==> config.mk <==
export PLATFORM = ihp-sg13g2
export DESIGN_NAME = btn_conditioner
export DESIGN_NICKNAME = d
export VERILOG_FILES = /design/src/rtl/btn_pkg.sv /design/src/rtl/debounce_bit.sv /design/src/rtl/btn_conditioner.sv
export SDC_FILE = /design/constraint.sdc
export NUM_CORES = 1
export LEC_CHECK = 0
export ABC_AREA = 1
export BUFFER_PORTS_ARGS = -buffer_cell sg13g2_buf_2
export CORE_UTILIZATION = 40
export CTS_BUF_LIST = sg13g2_buf_4 sg13g2_buf_8
export CTS_CLUSTER_DIAMETER = 80
export DETAILED_ROUTE_END_ITERATION = 12
export HOLD_SLACK_MARGIN = 0.06
export PLACE_DENSITY = 0.67
export SLEW_MARGIN = 20
export SYNTH_ARGS = -nofsm -noshare
export SYNTH_HDL_FRONTEND = slang
export SYNTH_SLANG_ARGS = --single-unit
==> constraint.sdc <==
create_clock -name clk -period 1.2 [get_ports clk]
set_input_delay 0.06 -clock clk [delete_from_list [all_inputs] [get_ports clk]]
set_output_delay 0.06 -clock clk [all_outputs]
set_load 0.02 [all_outputs]
==> src/rtl/btn_pkg.sv <==
// Shared constants and helpers for the push-button front end.
package btn_pkg;

    localparam int unsigned NUM_BTN_DEF    = 5;
    localparam int unsigned DEBOUNCE_SIM   = 16;
    localparam int unsigned DEBOUNCE_BOARD = 500000;

    // Highest-index set bit of i_vec as a one-hot word; zero when nothing is set.
    function automatic logic [NUM_BTN_DEF-1:0] prio_onehot(input logic [NUM_BTN_DEF-1:0] i_vec);
        logic [NUM_BTN_DEF-1:0] r_sel;
        r_sel = '0;
        for (int i = 0; i < NUM_BTN_DEF; i++) begin
            if (i_vec[i]) begin
                r_sel    = '0;
                r_sel[i] = 1'b1;
            end
        end
        return r_sel;
    endfunction

endpackage

==> src/rtl/debounce_bit.sv <==
// Single-button conditioner: two-flop synchroniser, stability counter,
// debounced level and one-cycle rising-edge pulse.
module debounce_bit
    import btn_pkg::*;
#(
    parameter int unsigned DEBOUNCE_CYCLES = DEBOUNCE_SIM
) (
    input  logic clk,
    input  logic rst_n,
    input  logic i_raw,
    output logic o_clean,
    output logic o_press
);

    localparam int unsigned        CNT_W   = $clog2(DEBOUNCE_CYCLES);
    localparam logic [CNT_W-1:0]   CNT_MAX = CNT_W'(DEBOUNCE_CYCLES - 1);

    logic             r_meta;
    logic             r_sync;
    logic [CNT_W-1:0] r_cnt;
    logic             r_clean;
    logic             r_press;

    logic [CNT_W-1:0] w_cnt_d;
    logic             w_clean_d;

    // Count consecutive cycles where the synchronised level disagrees with the accepted one.
    always_comb begin
        w_cnt_d   = '0;
        w_clean_d = r_clean;
        if (r_sync != r_clean) begin
            if (r_cnt == CNT_MAX) begin
                w_clean_d = r_sync;
            end else begin
                w_cnt_d = r_cnt + 1'b1;
            end
        end
    end

    // Synchroniser, counter and output registers.
    always_ff @(posedge clk or negedge rst_n) begin
        if (!rst_n) begin
            r_meta  <= 1'b0;
            r_sync  <= 1'b0;
            r_cnt   <= '0;
            r_clean <= 1'b0;
            r_press <= 1'b0;
        end else begin
            r_meta  <= i_raw;
            r_sync  <= r_meta;
            r_cnt   <= w_cnt_d;
            r_clean <= w_clean_d;
            r_press <= w_clean_d & ~r_clean;
        end
    end

    assign o_clean = r_clean;
    assign o_press = r_press;

endmodule

==> src/rtl/btn_conditioner.sv <==
// Button front end feeding led_cycle: per-button debounce plus a registered
// one-hot speed-select word. Define BTN_LATCH_EN to make speed_sel a
// press-toggled latched selection instead of following the held buttons.
module btn_conditioner
    import btn_pkg::*;
#(
    parameter int unsigned NUM_BTN         = NUM_BTN_DEF,
    parameter int unsigned DEBOUNCE_CYCLES = DEBOUNCE_SIM
) (
    input  logic               clk,
    input  logic               rst_n,
    input  logic [NUM_BTN-1:0] btn_raw,
    output logic [NUM_BTN-1:0] btn_clean,
    output logic [NUM_BTN-1:0] btn_press,
    output logic [NUM_BTN-1:0] speed_sel
);

    logic [NUM_BTN-1:0] w_clean;
    logic [NUM_BTN-1:0] w_press;
    logic [NUM_BTN-1:0] w_sel_d;
    logic [NUM_BTN-1:0] r_sel;

    for (genvar g = 0; g < NUM_BTN; g++) begin : g_btn
        debounce_bit #(
            .DEBOUNCE_CYCLES(DEBOUNCE_CYCLES)
        ) u_debounce (
            .clk    (clk),
            .rst_n  (rst_n),
            .i_raw  (btn_raw[g]),
            .o_clean(w_clean[g]),
            .o_press(w_press[g])
        );
    end

`ifdef BTN_LATCH_EN
    logic [NUM_BTN-1:0] w_pick;
    assign w_pick = prio_onehot(w_press);

    // A press selects the highest pulsing button; pressing the selected one again clears it.
    always_comb begin
        w_sel_d = r_sel;
        if (|w_press) begin
            w_sel_d = (r_sel == w_pick) ? '0 : w_pick;
        end
    end
`else
    // Follow the highest held button.
    always_comb begin
        w_sel_d = prio_onehot(w_clean);
    end
`endif

    // Registered select word, one cycle behind the debounced levels.
    always_ff @(posedge clk or negedge rst_n) begin
        if (!rst_n) begin
            r_sel <= '0;
        end else begin
            r_sel <= w_sel_d;
        end
    end

    assign btn_clean = w_clean;
    assign btn_press = w_press;
    assign speed_sel = r_sel;

endmodule

==> results of run 1 <==
## final cells by class
type / instances / share of cell area [%]
clock inverters: 3 / 0.457
multi-input cells: 90 / 22.4
inverters: 13 / 1.98
flip-flops and latches: 45 / 61.7
clock buffers: 9 / 3.66
repair buffers: 35 / 9.76
## kinds of logic (layout without fill, tap and decap cells)
family        Yosys count  after routing  share of synthesized area, %
xor+xnor                5              5                          2.31
buf+inv                23             60                          4.55
flops                  45             45                          70.0
simple gates           85             85                          23.1
## critical path, cell delays in order
cell           delay, ns
dlygate4sd3_1       0.35
buf_2               0.13
buf_2               0.16
buf_1               0.17
## state kept, by name, summed over array words and instances, names as in the netlist
register                  cells
g_btn.u_debounce.o_clean      5
g_btn.u_debounce.r_sync       5
g_btn.u_debounce.r_meta       5
g_btn.u_debounce.o_press      5
speed_sel                     5
g_btn.u_debounce.r_cnt       20
## power groups by stage
stage | clock [W] | sequential, W | combinational [W]
final | 0.000584 | 0.00209 | 0.0000838
after global routing | 0.000666 | 0.00209 | 0.0000943
after CTS | 0.000608 | 0.00209 | 0.0000850
after detailed placement | 0 | 0.00211 | 0.0000728
after global placement | 0 | 0.00211 | 0.0000718
after floorplan | 0 | 0.00211 | 0.0000371
## cells in the final DEF, fill, tap and decap left out
cell type / synthesis / final
dfrbpq_1: 45 / 45
buf_1: 10 / 7
buf_2: 0 / 22
nor2b_2: 5 / 5
buf_4: 0 / 9
nand3b_1: 1 / 1
nor2_1: 21 / 21
nor3_1: 12 / 12
dlygate4sd3_1: 0 / 6
nand2_1: 20 / 20
nor2b_1: 6 / 6
nand2b_1: 5 / 5
inv_1: 13 / 16
nand2_2: 5 / 5
xnor2_1: 5 / 5
nand3_1: 10 / 10
## metal layers
| metal | up-vias | global-route usage (%) | share of wire (%) |
|---|---|---|---|
| Metal1 | 597 | - | - |
| Metal2 | 409 | 9.59 | 54 |
| Metal3 | 3 | 6.29 | 46 |
| Metal4 | 0 | 0 | 0.47 |
| Metal5 | - | 0 | 0 |
## per-stage QoR
stage	hold WS [ns]	power [W]	area (sq um)	setup slack [ns]	utilization (%)
3_5_place_dp	0.151	0.00219	3330	0.518	43.3
3_3_place_gp	0.151	0.00218	3330	0.530	43.3
6_report	0.194	0.00276	3570	0.411	46.5
2_1_floorplan	0.0922	0.00215	3150	0.598	-
4_1_cts	0.196	0.00278	3570	0.409	46.5
5_1_grt	0.204	0.00285	3570	0.380	46.5
## path summary, 6_finish.rpt
| kind | start | endpoint |
|---|---|---|
| max | rst_n | g_btn[0].u_debounce.r_cnt[2]$_DFF_PN0_ |
| min | g_btn[4].u_debounce.r_meta$_DFF_PN0_ | g_btn[4].u_debounce.r_sync$_DFF_PN0_ |
| max reg2reg | g_btn[4].u_debounce.o_clean$_DFF_PN0_ | g_btn[4].u_debounce.r_cnt[3]$_DFF_PN0_ |
| min reg2reg | g_btn[4].u_debounce.r_meta$_DFF_PN0_ | g_btn[4].u_debounce.r_sync$_DFF_PN0_ |
| max in group clk | g_btn[4].u_debounce.o_clean$_DFF_PN0_ | g_btn[4].u_debounce.r_cnt[3]$_DFF_PN0_ |
| min in group asynchronous | rst_n | g_btn[1].u_debounce.r_cnt[2]$_DFF_PN0_ |
## what timing repair did
item,4_1_cts,5_1_grt
hold buffers,6,0
setup endpoints to repair,0,0
hold endpoints to repair,6,0
==> results_dict.tcl, run 1 <==
set metrics [dict create \
    stdcell_count 195 \
    cts.sinks 45 \
    coreArea_sq_um 7680 \
    floorplan.initialDensity_pct 41.0 \
    synth_area_leaders "dfrbpq_1, nor2_1, nand2_1" \
    antenna_found_initial 0 \
    required_ns 1.27 \
    worstSkewPairLatency_ns 0.22 \
    crit_path_end_kind "asynchronous set/reset pin" \
    drc 0 \
    p_sw_share_pct 13.3 \
    grt_pass1_wl_um 6290 \
    ys_ff_latch 45 \
    yosysWarnings 1 \
    clockBufferDepth 2 \
    hold_class "register to register" \
    grt_max_degree 9 \
    synth_top_area_cell "dfrbpq_1" \
    dr.pass1.iters 4 \
    pwr_density_cell_nw_per_um2 772 \
    p_sw_w 0.000366 \
    cts_setup_buffers 0 \
    n_tap_cell 0 \
    critPathMaxFanout 8 \
    ys_types 13 \
    multi_input_area_sq_um 800 \
    slew_viol_final 0 \
    place_congestion 0.470 \
    r2r_cells 4 \
    clkTransAtPathRegs_ns 0.04 \
    grt_usage_pct 3.87 \
    synth_common_cells "dfrbpq_1, nor2_1, nand2_1" \
    setup_violations 0 \
    hold_viol_final 0 \
    cts.htree.levels 3 \
    seqCellArea_sq_um 2200 \
    ios 22 \
    wirelength_um 3830 \
    cts-resized-gates 0 \
    yosysMostFrequentCell "dfrbpq_1" \
    tightest_slew_ns 0.210 \
    drive_gt1_share_pct 21.0 \
    globalRouteOverflowTotal 0 \
    cap_violations 0 \
    via_per_inst 5.17 \
    status "finished, final reports clean" \
    power_frac_clock_pct 21.2 \
    cts_tree "built" \
    seqPwrFrac_pct 75.8 \
    die_width_um 124 \
    grt_pass1_vias 1120 \
    die_area_sq_um 15300 \
    wl_metal3_um 1760 \
    ys.flop_type "dfrbpq_1" \
    irDropWorstVdd_uv 4550 \
    wl_metal4_um 18 \
    period_share_pct 65.7 \
    metal2Wirelength_um 2060 \
    ys_seq_area_share_pct 70.0 \
    ant_nets 0 \
    drtIter0Drc 31 \
    critPathKind "input port to asynchronous set/reset pin" \
    fmax_mhz 1270 \
    worstPathArrival_ns 0.86 \
    io_buffers 21 \
    n_antenna_cell 0 \
    numCtsBuffers 9 \
    p_leak_nw 274 \
    n_fill_cell 442 \
    dieHeight_um 124 \
    netlist.area_leader.share_pct 70.0 \
    synth_cells 158 \
    drv_fanout 0 \
    dp.cells 177 \
    fin_setup_tns_ns 0 \
    min_period_ns 0.789 \
    rsz0062_at_grt "no" \
    crit_path_start_kind "input port" \
    cts_root_buffer "buf_4" \
    nets 201 \
    power_frac_comb_pct 3.0 \
    synth_nets 165 \
    area_growth_pct 13.4 \
    vias 1009 \
    wl_per_cell_um 19.7 \
    clock_skew_ns 0.00293 \
    reg2reg_slack_ns 0.50 \
    dp_hpwl_um 2830 \
    syn_area_per_cell_sq_um 19.9 \
    rows 23 \
    relSlewSlack_pct 91.6 \
    netlist_area_sq_um 3150 \
    min_path_cells 0 \
    p_int_w 0.00239 \
]
Power figures use the tool's default switching activity.
==> run 2, diff against run 1 <==
--- a/config.mk
+++ b/config.mk
@@ -5,7 +5,7 @@
 export SDC_FILE = /design/constraint.sdc
 export NUM_CORES = 1
 export LEC_CHECK = 0
-export ABC_AREA = 1
+export ABC_AREA = 0
 export BUFFER_PORTS_ARGS = -buffer_cell sg13g2_buf_2
 export CORE_UTILIZATION = 40
 export CTS_BUF_LIST = sg13g2_buf_4 sg13g2_buf_8
==> constraint.sdc (replaced) <==
create_clock -name clk -period 0.8 [get_ports clk]
set_input_delay 0.04 -clock clk [delete_from_list [all_inputs] [get_ports clk]]
set_output_delay 0.04 -clock clk [all_outputs]
set_load 0.02 [all_outputs]
==> results_dict.tcl, run 2 <==
set metrics [dict create \
    r2r_cells 4 \
    crit_path_end_kind "register" \
    critPathKind "register to register" \
    netlist_area_sq_um 3050 \
    irDropWorstVdd_uv 6780 \
    ys.flop_type "dfrbpq_1" \
    drc 0 \
    critPathMaxFanout 5 \
    drive_gt1_share_pct 18.8 \
    yosysMostFrequentCell "dfrbpq_1" \
    cp_cell_sequence "nand4_1 -> buf_4 -> o21ai_1 -> nor3_1" \
    setup_violations 0 \
    grt_usage_pct 4.21 \
    cp_num_cells 4 \
    dr.pass1.iters 4 \
    fmax_mhz 1400 \
    reg2reg_slack_ns 0.09 \
    tightest_slew_ns 0.198 \
    rows 22 \
    ys_ff_latch 45 \
    vias 953 \
    n_antenna_cell 0 \
    top_layer "Metal4" \
    antenna_found_initial 0 \
    dp_hpwl_um 3040 \
    fin_setup_tns_ns 0 \
    nets 182 \
    place_congestion 0.460 \
    drv_fanout 0 \
    relSlewSlack_pct 92.1 \
    critical_path.top_delay_family "flip-flops" \
    ios 22 \
    status "finished, final reports clean" \
    synth_area_leaders "dfrbpq_1, xnor2_1, nor2_1" \
    clock_skew_ns 0.00169 \
    final_cell_mix "dfrbpq_1, buf_2, nor2_1, nand2_1" \
    clockBufferDepth 2 \
    io_buffers 21 \
    numCtsBuffers 9 \
    required_ns 0.90 \
    hold_class "register to register" \
    critPathLaunch "g_btn[2].u_debounce.r_cnt[0]$_DFF_PN0_" \
    cp_slowest_cell "dfrbpq_1" \
    rr_startpoint "g_btn[2].u_debounce.r_cnt[0]$_DFF_PN0_" \
    cp_num_buf_inv 1 \
    cts-resized-gates 0 \
    synth_cells 137 \
    netlist.area_leader.share_pct 72.3 \
    reg2reg_to "g_btn[2].u_debounce.r_cnt[3]$_DFF_PN0_" \
    stdcell_count 176 \
    yosysWarnings 1 \
    cp-endpoint "g_btn[2].u_debounce.r_cnt[3]$_DFF_PN0_" \
    top_register "g_btn.u_debounce.r_cnt" \
    cap_violations 0 \
    clkTransAtPathRegs_ns 0.04 \
    die_area_sq_um 15000 \
    slew_viol_final 0 \
    hold_start "g_btn[1].u_debounce.r_meta$_DFF_PN0_" \
    synth_nets 144 \
    cts.sinks 45 \
    p_leak_nw 248 \
    n_tap_cell 0 \
    ys_types 14 \
    die_width_um 122 \
    ys_seq_area_share_pct 72.3 \
    ant_nets 0 \
    power_w 0.00417 \
    dieHeight_um 122 \
    cts_root_buffer "buf_4" \
    final_common_cell "dfrbpq_1" \
    grt_max_degree 9 \
    worstSkewPairLatency_ns 0.22 \
    globalRouteOverflowTotal 0 \
    synth_common_cells "dfrbpq_1, nor2_1, nand2_1" \
    grt_pass1_vias 1041 \
    synth_top_area_cell "dfrbpq_1" \
    wirelength_um 3990 \
    min_period_ns 0.715 \
    cts_tree "built" \
    grt_pass1_wl_um 6610 \
    worstPathArrival_ns 0.82 \
    rsz0062_at_grt "no" \
    via_per_inst 5.41 \
    period_share_pct 89.3 \
    largest_register_ffs 20 \
    wl_per_cell_um 22.7 \
    critPathMaxStageDelay_ns 0.23 \
    n_fill_cell 415 \
    floorplan.initialDensity_pct 42.2 \
    hold_viol_final 0 \
    metal2Wirelength_um 2310 \
    drtIter0Drc 50 \
    crit_path_start_kind "register" \
    syn_area_per_cell_sq_um 22.3 \
    area_growth_pct 15.1 \
    pwr_density_cell_nw_per_um2 1190 \
    dp.cells 158 \
    coreArea_sq_um 7220 \
    wl_metal3_um 1670 \
    wl_metal4_um 11 \
    cts.htree.levels 3 \
]
[run 2: cell count changes in the layout (fill, tap and decap cells not counted), sizes merged, moves of 6 or more]
cell   before  now
nand2      25   11
nor2b      11    1
nand3      10    2
o21ai       0    8
xor2        0    7
inv        16   10
[run 2: area by class of cell]
cell class                 instances  area, sq um  share of cell area (%)
clock buffer                       9          131                    3.72
multi-input combinational         75          735                    20.9
clock inverter                     3         16.3                   0.465
sequential                        45         2200                    62.8
inverter                           7         38.1                    1.09
timing repair buffer              37          386                    11.0
[run 2: cells by family (layout without fill, tap and decap cells)]
| family | count (synthesis) | in the layout | share of synthesized area, % |
|---|---|---|---|
| and+or+nand+nor | 47 | 47 | 12.7 |
| xor gates and xnor gates | 17 | 17 | 8.09 |
| DFF | 45 | 45 | 72.3 |
| AOI/OAI and AO/OA | 11 | 11 | 3.27 |
| buffers and inverters | 17 | 56 | 3.63 |
[run 2: what timing repair did]
| item | 4_1_cts | 5_1_grt |
|---|---|---|
| hold buffers | 6 | 0 |
| setup endpoints to repair | 0 | 4 |
| hold endpoints to repair | 6 | 0 |
| setup buffers | 0 | 1 |
[run 2: metrics by stage]
| step | setup WS, ns | hold WS [ns] | area, sq um | util (%) |
|---|---|---|---|---|
| detailed placement | 0.0772 | 0.131 | 3260 | 45.1 |
| finish | 0.0855 | 0.195 | 3510 | 48.6 |
| CTS | 0.0367 | 0.196 | 3500 | 48.5 |
| floorplan | 0.180 | 0.0722 | 3050 | - |
| global route | 0.0135 | 0.202 | 3510 | 48.6 |
| global placement | 0.141 | 0.131 | 3260 | 45.1 |
[run 2: how the worst min path moves through the flow]
stage,endpoint,slack [ns],depth (start not counted)
6_report,g_btn[1].u_debounce.r_sync$_DFF_PN0_,0.19,0
5_1_grt,g_btn[0].u_debounce.r_sync$_DFF_PN0_,0.20,0
4_1_cts,g_btn[1].u_debounce.r_sync$_DFF_PN0_,0.20,0
3_5_place_dp,g_btn[2].u_debounce.r_meta$_DFF_PN0_,0.13,1
3_3_place_gp,g_btn[0].u_debounce.r_meta$_DFF_PN0_,0.13,1
2_1_floorplan,g_btn[0].u_debounce.r_meta$_DFF_PN0_,0.07,0
[run 2: layer usage]
layer,up-vias,GRT usage (%)
Metal1,557,-
Metal2,392,10.7
Metal3,4,6.67
Metal4,0,0
Metal5,-,0
[run 2: power breakdown]
group | switching [W] | internal (W)
clock network | 0.000447 | 0.000424
logic | 0.0000677 | 0.0000729
registers | 0.0000490 | 0.00311
total | 0.000563 | 0.00361
==> run 3, diff against run 2 <==
--- a/config.mk
+++ b/config.mk
@@ -6,13 +6,12 @@
 export NUM_CORES = 1
 export LEC_CHECK = 0
 export ABC_AREA = 0
-export BUFFER_PORTS_ARGS = -buffer_cell sg13g2_buf_2
 export CORE_UTILIZATION = 40
 export CTS_BUF_LIST = sg13g2_buf_4 sg13g2_buf_8
 export CTS_CLUSTER_DIAMETER = 80
 export DETAILED_ROUTE_END_ITERATION = 12
-export HOLD_SLACK_MARGIN = 0.06
-export PLACE_DENSITY = 0.67
+export DONT_BUFFER_PORTS = 1
+export PLACE_DENSITY = 0.63
 export SLEW_MARGIN = 20
 export SYNTH_ARGS = -nofsm -noshare
 export SYNTH_HDL_FRONTEND = slang
==> results_dict.tcl, run 3 (synthesis results as in run 2) <==
set metrics [dict create \
    status "finished, violations left" \
    violations "negative hold slack" \
    fin_setup_tns_ns 0 \
    die_width_um 122 \
    p_leak_nw 263 \
    setup_violations 0 \
    tightest_slew_ns 0.206 \
    crit_path_start_kind "register" \
    stdcell_count 152 \
    top_register "g_btn.u_debounce.r_cnt" \
    period_share_pct 91.2 \
    rsz0062_at_grt "no" \
    slew_viol_final 0 \
    cp_cell_sequence "nand4_1 -> nor3_1" \
    fin_area_sq_um 3270 \
    required_ns 0.88 \
    critPathMaxFanout 4 \
    worstPathArrival_ns 0.81 \
    dp_hpwl_um 2540 \
    irDropWorstVdd_uv 14200 \
    relSlewSlack_pct 91.8 \
    hold_viol_final 45 \
    numCtsBuffers 9 \
    place_area_sq_um 3020 \
    cts.htree.levels 3 \
    grt_usage_pct 3.98 \
    final_common_cell "dfrbpq_1" \
    grt_pass1_vias 939 \
    fin_util_pct 45.3 \
    rows 22 \
    n_antenna_cell 0 \
    cts-resized-gates 0 \
    grt_max_degree 46 \
    drtIter0Drc 42 \
    globalRouteOverflowTotal 0 \
    cts_root_buffer "buf_4" \
    cts_tree "built" \
    pwr_density_cell_nw_per_um2 1270 \
    finalHoldWorstSlack_ns -0.0891 \
    wl_per_cell_um 25.1 \
    via_per_inst 6.11 \
    hold_class "input port to asynchronous set/reset pin" \
    antenna_found_initial 0 \
    largest_register_ffs 20 \
    cts.sinks 45 \
    cap_violations 0 \
    vias 928 \
    clock_skew_ns 0.00460 \
    cp_num_buf_inv 0 \
    die_area_sq_um 15000 \
    critical_path.top_delay_family "simple AND/OR/NAND/NOR gates" \
    area_growth_pct 7.32 \
    worstSkewPairLatency_ns 0.23 \
    n_tap_cell 0 \
    drive_gt1_share_pct 7.24 \
    wirelength_um 3810 \
    grt_pass1_wl_um 6000 \
    ant_nets 0 \
    dr.pass1.iters 2 \
    clockBufferDepth 2 \
    crit_path_end_kind "register" \
    dieHeight_um 122 \
    drc 0 \
    hold_buffers 5 \
    ios 22 \
    final_cell_mix "dfrbpq_1, nor2_1, nand2_1" \
    floorplan.initialDensity_pct 42.2 \
    clkTransAtPathRegs_ns 0.04 \
    critPathMaxStageDelay_ns 0.23 \
    critPathKind "register to register" \
    io_buffers 0 \
    min_period_ns 0.730 \
    coreArea_sq_um 7220 \
    place_congestion 0.480 \
    cp_slowest_cell "dfrbpq_1" \
    nets 158 \
    fmax_mhz 1370 \
    dp.cells 133 \
    drv_fanout 0 \
]
-- run 3: changes by cell type in the layout (fill, tap and decap cells not counted), sizes merged --
cell         change
dlygate4sd3      -1
buf             -23
-- run 3: metal layers --
| layer | track usage, % | routed length (um) |
|---|---|---|
| Metal2 | 9.98 | 2210 |
| Metal4 | 0 | 14 |
| Metal5 | 0 | 0 |
| Metal3 | 6.37 | 1590 |
-- run 3: through the flow --
| step | power [W] | hold WS, ns | worst slack, ns |
|---|---|---|---|
| 6_report | 0.00414 | -0.0891 | 0.0703 |
| 2_1_floorplan | 0.00325 | 0.0722 | 0.180 |
| 4_1_cts | 0.00418 | -0.0823 | 0.0589 |
| 3_3_place_gp | 0.00326 | 0.0724 | 0.105 |
| 5_1_grt | 0.00428 | -0.104 | 0.0156 |
| 3_5_place_dp | 0.00327 | 0.0724 | 0.0765 |
-- run 3: final cells by class --
class                           instances  area [sq um]
Clock inverter                          3          16.3
Inverter                                7          38.1
Fill cell                             410          3950
Clock buffer                            9           131
Multi-Input combinational cell         75           735
Sequential cell                        45          2200
Timing Repair Buffer                   13           149
-- run 3: repair_timing --
| item | 4_1_cts | 5_1_grt |
|---|---|---|
| setup endpoints to repair | 0 | 4 |
| endpoints found under the hold margin | 50 | 45 |
| setup buffers | 0 | 2 |
-- run 3: power breakdown --
group	total, W	switching [W]	internal, W
sequential	0.00316	0.0000480	0.00311
combinational	0.0000893	0.0000366	0.0000527
clock	0.000891	0.000467	0.000424
-- run 3: worst register-to-register path, stage by stage, from the launching register on --
cell      delay [ns]
dfrbpq_1        0.23
nand4_1         0.22
nor3_1          0.13
-- run 3: worst paths after layout --
path,from,endpoint,slack [ns],cells after the start
worst max-delay path,g_btn[2].u_debounce.r_cnt[1]$_DFF_PN0_,g_btn[2].u_debounce.o_press$_DFF_PN0_,0.07,2
worst min-delay path,rst_n,g_btn[3].u_debounce.r_meta$_DFF_PN0_,-0.09,0
worst max register to register,g_btn[2].u_debounce.r_cnt[1]$_DFF_PN0_,g_btn[2].u_debounce.o_press$_DFF_PN0_,0.07,2
worst min register to register,g_btn[4].u_debounce.r_meta$_DFF_PN0_,g_btn[4].u_debounce.r_sync$_DFF_PN0_,0.20,0
max in group asynchronous,rst_n,speed_sel[2]$_DFF_PN0_,0.85,0
min in group clk,g_btn[4].u_debounce.r_meta$_DFF_PN0_,g_btn[4].u_debounce.r_sync$_DFF_PN0_,0.20,0
